`src/rtl/rv_muldiv_unit.sv`:
```
// rv_muldiv_unit: RV M-extension multiply/divide unit with valid/ready on both sides.
// Multiplies and divide corner cases (divide by zero, signed overflow) complete in
// one cycle. Other divides run a restoring divider that retires DIV_BITS quotient
// bits per cycle.
module rv_muldiv_unit #(
   parameter int unsigned XLEN     = 32,
   parameter int unsigned DIV_BITS = 1,
   parameter int unsigned TAG_W    = 5
) (
   input  logic             clk,
   input  logic             rst,
   input  logic             in_valid,
   output logic             in_ready,
   input  logic [2:0]       in_funct3,
   input  logic [XLEN-1:0]  in_op1,
   input  logic [XLEN-1:0]  in_op2,
   input  logic [TAG_W-1:0] in_tag,
   input  logic             kill,
   output logic             out_valid,
   input  logic             out_ready,
   output logic [XLEN-1:0]  out_result,
   output logic [TAG_W-1:0] out_tag,
   output logic             busy
);

   localparam int unsigned ITERS = XLEN / DIV_BITS;
   localparam int unsigned CNT_W = $clog2(ITERS);
   localparam int unsigned PW    = 2 * XLEN;

   typedef enum logic [1:0] {IDLE, DIV_ITER, DONE} state_t;

   state_t             r_state;
   state_t             w_next;

   logic [XLEN-1:0]    r_result;
   logic [TAG_W-1:0]   r_tag;
   logic [XLEN-1:0]    r_rem;
   logic [XLEN-1:0]    r_quo;
   logic [XLEN-1:0]    r_dvsr;
   logic [CNT_W-1:0]   r_cnt;
   logic               r_is_rem;
   logic               r_neg_q;
   logic               r_neg_r;

   logic               w_accept;
   logic               w_is_div;
   logic               w_signed_div;
   logic               w_op2_zero;
   logic               w_ovf;
   logic               w_fast_div;
   logic               w_op1_neg;
   logic               w_op2_neg;
   logic [XLEN-1:0]    w_mag1;
   logic [XLEN-1:0]    w_mag2;
   logic [XLEN-1:0]    w_fast_result;
   logic               w_a_sx;
   logic               w_b_sx;
   logic [PW-1:0]      w_mul_a;
   logic [PW-1:0]      w_mul_b;
   logic [PW-1:0]      w_prod;
   logic [XLEN-1:0]    w_mul_result;
   logic [XLEN:0]      w_rem_step;
   logic [XLEN-1:0]    w_quo_step;
   logic [XLEN-1:0]    w_quo_fix;
   logic [XLEN-1:0]    w_rem_fix;
   logic [XLEN-1:0]    w_div_result;

   assign in_ready   = (r_state == IDLE) && !kill;
   assign out_valid  = (r_state == DONE);
   assign busy       = (r_state != IDLE);
   assign out_result = r_result;
   assign out_tag    = r_tag;

   // Request decode at accept: op class, corner cases and operand magnitudes
   assign w_accept     = in_valid && in_ready;
   assign w_is_div     = in_funct3[2];
   assign w_signed_div = !in_funct3[0];
   assign w_op2_zero   = (in_op2 == '0);
   assign w_ovf        = w_signed_div && (in_op1 == {1'b1, {(XLEN-1){1'b0}}}) && (in_op2 == '1);
   assign w_fast_div   = w_op2_zero || w_ovf;
   assign w_op1_neg    = w_signed_div && in_op1[XLEN-1];
   assign w_op2_neg    = w_signed_div && in_op2[XLEN-1];
   assign w_mag1       = w_op1_neg ? -in_op1 : in_op1;
   assign w_mag2       = w_op2_neg ? -in_op2 : in_op2;

   // Single-cycle divide results: divide by zero wins over signed overflow
   always_comb begin
      w_fast_result = '0;
      if (w_op2_zero) begin
         w_fast_result = in_funct3[1] ? in_op1 : '1;
      end else begin
         w_fast_result = in_funct3[1] ? '0 : in_op1;
      end
   end

   // Full-width product; operand sign extension selects MULH/MULHSU/MULHU
   assign w_a_sx       = (in_funct3[1:0] == 2'd1) || (in_funct3[1:0] == 2'd2);
   assign w_b_sx       = (in_funct3[1:0] == 2'd1);
   assign w_mul_a      = {{XLEN{w_a_sx && in_op1[XLEN-1]}}, in_op1};
   assign w_mul_b      = {{XLEN{w_b_sx && in_op2[XLEN-1]}}, in_op2};
   assign w_prod       = w_mul_a * w_mul_b;
   assign w_mul_result = (in_funct3[1:0] == 2'd0) ? w_prod[XLEN-1:0] : w_prod[PW-1:XLEN];

   // DIV_BITS restoring steps per cycle; dividend shifts out of r_quo as quotient shifts in
   always_comb begin
      w_rem_step = {1'b0, r_rem};
      w_quo_step = r_quo;
      for (int i = 0; i < DIV_BITS; i++) begin
         w_rem_step = {w_rem_step[XLEN-1:0], w_quo_step[XLEN-1]};
         w_quo_step = {w_quo_step[XLEN-2:0], 1'b0};
         if (w_rem_step >= {1'b0, r_dvsr}) begin
            w_rem_step    = w_rem_step - {1'b0, r_dvsr};
            w_quo_step[0] = 1'b1;
         end
      end
   end

   // Sign fix-up applied as the last step retires
   assign w_quo_fix    = r_neg_q ? -w_quo_step : w_quo_step;
   assign w_rem_fix    = r_neg_r ? -w_rem_step[XLEN-1:0] : w_rem_step[XLEN-1:0];
   assign w_div_result = r_is_rem ? w_rem_fix : w_quo_fix;

   // State register
   always_ff @(posedge clk) begin
      if (rst) begin
         r_state <= IDLE;
      end else begin
         r_state <= w_next;
      end
   end

   // Next-state logic; kill overrides everything
   always_comb begin
      w_next = r_state;
      unique case (r_state)
         IDLE: begin
            if (w_accept) begin
               w_next = (w_is_div && !w_fast_div) ? DIV_ITER : DONE;
            end
         end
         DIV_ITER: begin
            if (r_cnt == '0) begin
               w_next = DONE;
            end
         end
         DONE: begin
            if (out_ready) begin
               w_next = IDLE;
            end
         end
         default: w_next = IDLE;
      endcase
      if (kill) begin
         w_next = IDLE;
      end
   end

   // Datapath: latch request at accept, iterate divider, capture result
   always_ff @(posedge clk) begin
      if (rst) begin
         r_result <= '0;
         r_tag    <= '0;
         r_rem    <= '0;
         r_quo    <= '0;
         r_dvsr   <= '0;
         r_cnt    <= '0;
         r_is_rem <= 1'b0;
         r_neg_q  <= 1'b0;
         r_neg_r  <= 1'b0;
      end else if (w_accept) begin
         r_tag    <= in_tag;
         r_is_rem <= in_funct3[1];
         r_neg_q  <= w_op1_neg ^ w_op2_neg;
         r_neg_r  <= w_op1_neg;
         r_quo    <= w_mag1;
         r_dvsr   <= w_mag2;
         r_rem    <= '0;
         r_cnt    <= CNT_W'(ITERS - 1);
         if (!w_is_div) begin
            r_result <= w_mul_result;
         end else if (w_fast_div) begin
            r_result <= w_fast_result;
         end
      end else if ((r_state == DIV_ITER) && !kill) begin
         r_rem <= w_rem_step[XLEN-1:0];
         r_quo <= w_quo_step;
         r_cnt <= r_cnt - CNT_W'(1);
         if (r_cnt == '0) begin
            r_result <= w_div_result;
         end
      end
   end

endmodule

```
`config.mk`:
```
export PLATFORM = ihp-sg13g2
export DESIGN_NAME = rv_muldiv_unit
export DESIGN_NICKNAME = d
export VERILOG_FILES = /design/src/rtl/rv_muldiv_unit.sv
export SDC_FILE = /design/constraint.sdc
export NUM_CORES = 2
export LEC_CHECK = 0
export ABC_AREA = 1
export ABC_CLOCK_PERIOD_IN_PS = 9800
export BUFFER_PORTS_ARGS = -buffer_cell sg13g2_buf_2
export CORE_ASPECT_RATIO = 1.25
export CORE_MARGIN = 18
export CORE_UTILIZATION = 45
export CTS_CLUSTER_SIZE = 7
export DETAILED_ROUTE_END_ITERATION = 8
export PLACE_DENSITY_LB_ADDON = 0.2
export RECOVER_POWER = 100
export REMOVE_ABC_BUFFERS = 1
export SLEW_MARGIN = 0
export SYNTH_ARGS = -nofsm -noshare
export SYNTH_HDL_FRONTEND = slang
export SYNTH_SLANG_ARGS = --single-unit
```
`constraint.sdc`:
```
create_clock -name clk -period 9.8 [get_ports clk]
set_input_delay 2.94 -clock clk [delete_from_list [all_inputs] [get_ports clk]]
set_output_delay 2.94 -clock clk [all_outputs]
set_load 0.02 [all_outputs]
```
Yosys cells after proc, flatten, opt, wreduce, memory -nomap -nowiden
Index checks and enable logic that the tools add are counted.
{"block": "totals", "reg_bits": 143, "inputBits": 77, "output_inout_bits": 40, "wordCells": 80}
{"block": "op_classes", "addsub": 6, "mul": 1, "magnitude_cmp": 1, "eq_ne": 10, "muxes": 25, "bitwise_logic": 1, "reduce_logical": 26}
{"cell": "2-to-1 mux 32 bit", "n": 17}
{"cell": "negator 32 bit", "n": 4}
{"cell": "== test 32 bit (second input constant)", "n": 2}
{"cell": "multiplier 33 x 33 -> 64 bit", "n": 1}
{"cell": ">= comparator 33 x 32 -> 1 bit", "n": 1}
{"cell": "zero test 32 bit", "n": 1}
{"cell": "subtractor 32 bit", "n": 1}
{"cell": "logical AND 1 bit", "n": 10}
{"cell": "2-to-1 mux 5 bit", "n": 2}
{"cell": "2-to-1 mux 2 bit", "n": 4}
{"cell": "case mux 2 bit (3 select lines)", "n": 1}
{"cell": "AND reduction 3 bit", "n": 2}
{"cell": "nonzero test 2 bit", "n": 3}
{"cell": "zero test 5 bit", "n": 1}
{"cell": "subtractor 5 x 1 -> 5 bit (second input constant)", "n": 1}
{"cell": "== test 2 x 1 -> 1 bit (second input constant)", "n": 2}
{"cell": "== test 2 bit (second input constant)", "n": 2}
{"cell": "zero test 2 bit", "n": 2}
{"cell": "inequality test 2 bit (second input constant)", "n": 2}
{"cell": "OR reduction 2 bit", "n": 2}
{"cell": "zero test 1 bit", "n": 3}
{"cell": "inequality test 3 x 2 -> 1 bit (second input constant)", "n": 1}
{"cell": "logical OR 1 bit", "n": 2}
{"cell": "inequality test 2 x 1 -> 1 bit (second input constant)", "n": 1}
{"cell": "other kinds (2)", "n": 2}

Longest topological paths before layout
{"block": "logic_depth", "depth_word": 9, "depth_mapped": 81, "ltp_nobuf": 78}

Least setup slack after synthesis
No wires, ideal clock.
{"block": "synth_timing", "path_kind": "input -> register", "startpoint": "input port in_op2[4]", "endpoint": "register r_result[28] (netlist: out_result[28])", "setup_time_ps": 122, "arrival_ps": 7601, "t_required_ps": 9678, "slack_ps": 2077, "stages": 66, "path_buffers": 7, "path_cell_list": "buf_8 -> buf_16 -> buf_8 -> nand2_1 -> xor2_1 -> xor2_1 -> xor2_1 -> xor2_1 -> xnor2_1 -> xnor2_1 -> nand2_1 -> nand2_2 -> nand3_1 -> buf_4 -> nand3_1 -> buf_4 -> nand2_2 -> or2_1 -> [30 not listed] -> inv_4 -> o21ai_1 -> nand2_2 -> nand2_2 -> nand2_2 -> nand2_2 -> nand2_2 -> nand2b_2 -> buf_8 -> nand2_2 -> nand2_2 -> nand2_2 -> nand2_2 -> and2_1 -> nor3_2 -> o21ai_1 -> nand2_2 -> a21oi_2"}
{"block": "synth_via", "elab_chain_len": 5, "word_cells_on_any_way": 12, "classes_between": "1 x mul; 2 x eq/ne; 5 x mux; 4 x reduce/logical"}
{"item": "start: declaration", "line": "16", "rtl": "input logic [XLEN-1:0] in_op2,"}
{"item": "branches (longest 5 deep; another with multiplier 33 x 33 -> 64 bit)"}
{"item": "end signal: assignment", "line": "180", "rtl": "r_result <= w_mul_result;"}
{"item": "end signal: assignment", "line": "182", "rtl": "r_result <= w_fast_result;"}
{"item": "end signal: assignment", "line": "189", "rtl": "r_result <= w_div_result;"}
{"item": "end: declaration", "line": "35", "rtl": "logic [XLEN-1:0] r_result;"}
Several ways; the timed one is not identified. The select of a mux whose other input is x is not followed.
A chain may end at the register's enable or synchronous reset.

Worst setup path in the final report
{"block": "layout_timing", "startpoint": "input port in_op2[4]", "endpoint": "register r_result[24] (netlist: out_result[24])"}
Same word-level chain as after synthesis.

==> impl_metrics.yaml <==
global_route:
  first_global_vias: 56900
  grt_pass1_wl_um: 396000
  grt_max_degree: 17
  antenna_found_initial: 7
  grt_overflow: 0
  grt.total_usage: 0.126
cts:
  cts_root_buf: "buf_16"
  cts_hold_buf: 0
  clock_sinks: 143
  clk_path_buf_depth: 3
  numCtsBuffers: 49
  cts_tree: "built"
  htree_num_levels: 5
  post-cts-setup-buffer-count: 0
  postCtsResizedCells: 0
  insertion_delay_ps: 290
  clk_pin_slew_ps: 20
floorplanning:
  taps: 0
  std_cell_rows: 140
  fp.dieW_um: 463
  die_area_um2: 264000
  boundaryPins: 117
  placeableCoreArea_um2: 226000
  initial_utilization: 0.454
  fp.dieH_um: 570
yosys:
  ys_seq_area_frac: 0.0683
  synth_compound_area_frac: 0.177
  synth_comb_area_leader: "simple AND/OR/NAND/NOR gates"
  yosys_warnings: 1
  avgSynthCellArea_um2: 10.4
  synth-simple-area-share: 0.321
  synthTopCellsByArea: "xor2_1, xnor2_1, nand2_1"
  netlist_area_um2: 103000
  ys_seq_elements: 143
  synthesis.instances: 9846
  synthXorXnorAreaFrac: 0.311
  netlist.area_leader.share: 0.182
  yosys.area.top_type: "xor2_1"
  yosys-mux-area-fraction: 0
  yosys.cell_types.count: 38
  ys.flop_type: "dfrbpq_1"
setup_path:
  worstPathArrival_ps: 9110
  end_kind: "flop"
  crit_buf_inv: 4
  endpoint: "out_result[24]"
  r2r_cells: 54
  r2r-end: "out_result[23]"
  crit_cells: 61
  rr_startpoint: "r_rem[0]"
  slowest_delay_ps: 270
  critical-path-slowest-cell: "o21ai_1"
  r2r_slack_ps: 3010
  cp_max_fo: 8
  required_ps: 9970
  crit_type: "input port to flop"
  cp_common_cell: "nand2_2"
  crit_start: "in_op2[4]"
  worstSetupStartpointType: "input port"
  crit_family: "simple AND/OR/NAND/NOR gates"
sta:
  timing.final.crit_share: 0.912
  skew_ps: 10.9
  finalCriticalPeriod_ps: 8940
  worstMarginPinSlew_ps: 686
  setup_violations: 0
  fmax_mhz: 112
  tns_ps: 0
  rsz0062_at_grt: "false"
  drv_slew: 0
  hold_viol_final: 0
  slew_headroom: 0.726
  drv_fanout: 1
cells_and_area:
  nets: 10200
  syn_to_final_growth_pct: 1.08
  drive_gt1_frac: 0.0457
  layoutNonFillerInstCount: 10100
  fill_cells: 14800
  stdcell_area_um2: 104000
  final_common_cell: "nand2_1"
  final_cell_mix: "nand2_1, xor2_1, inv_1"
status:
  violations: "max-fanout violations"
  status: "finished with violations"
place:
  io_buffers: 116
  place_area_um2: 102000
  place_hpwl_um: 234000
  dpl.cell_count: 10000
  gp_congestion: 0.542
routing:
  wl_um: 266000
  drc: 0
  vias_per_cell: 5.96
  dr.pass1.iters: 5
  drtIter0Drc: 4026
  vias: 60200
  post_drt_wl_per_cell_um: 26.3
  ant_nets: 0
flow_run:
  maxCapViolCount: 0
hold_path:
  hold_class: "flop to flop"
how the worst min path moves through the flow:
| stage | from | endpoint | slack, ps | cells after the start |
|---|---|---|---|---|
| after floorplan | r_cnt[4] | r_cnt[4] | 270 | 2 |
| after global placement | out_tag[1] | out_tag[1] | 280 | 2 |
| after detailed placement | out_tag[2] | out_tag[2] | 280 | 2 |
| after CTS | out_tag[2] | out_tag[2] | 290 | 2 |
| after global routing | out_tag[1] | out_tag[1] | 300 | 2 |
| final | out_tag[0] | out_tag[0] | 290 | 2 |
cell usage after synthesis, drive strengths merged, types with 3 or more instances:
master,instances
inv,1046
nand4,23
a21o,283
a22oi,150
buf,565
xnor2,912
a221oi,9
nor4,3
nand3,322
nor3,27
a21oi,850
dfrbpq,143
nand3b,29
or2,17
nand2,2031
nor2b,197
o21ai,549
nand2b,306
xor2,1283
and2,340
nor2,757
sequential cells by signal (all words and copies together) (netlist names):
signal / cells
r_state: 2
r_cnt: 5
r_quo: 32
r_is_rem: 1
r_dvsr: 32
out_tag: 5
r_neg_r: 1
r_neg_q: 1
out_result: 32
r_rem: 32
through the flow:
stage	setup slack (ps)	utilization	hold slack, ps
floorplan	450	-	275
detailed placement	821	0.450	282
finish	860	0.459	287
CTS	1150	0.460	289
global placement	934	0.450	278
global route	239	0.459	303
cells by family (layout without fill, tap and decap cells):
logic type,Yosys count,after routing
buf+inv,1611,1723
compound gates,1841,1841
xor+xnor,2195,2195
simple gates,4055,4055
flops,143,143
other cells,1,146
routing by layer:
| layer | up-vias | GRT usage | wire (µm) |
|---|---|---|---|
| Metal4 | 35 | 0.0145 | 22500 |
| Metal3 | 2124 | 0.198 | 113000 |
| Metal2 | 27000 | 0.304 | 130000 |
| Metal5 | - | 0.000178 | 511 |
| Metal1 | 31100 | - | - |
worst min-delay path: cells and delay by family, from the launching register on:
kind            cells  cell delay, ps
compound gates      1              40
flops               1             170
simple gates        1              40
final cells by class:
cell class              instances  area (µm²)  area share
repair buffers                613        4620      0.0445
tie cells                     143        1040      0.0100
clock inverters                15        81.6    0.000787
inverters                    1046        5760      0.0556
clock buffers                  49        2220      0.0214
diodes                          3        16.3    0.000157
flip-flops and latches        143        7010      0.0675
multi-input cells            8091       83000       0.800
Power is not shown: default switching activity piles up to over one toggle a cycle in this logic, so the estimate is an artifact.
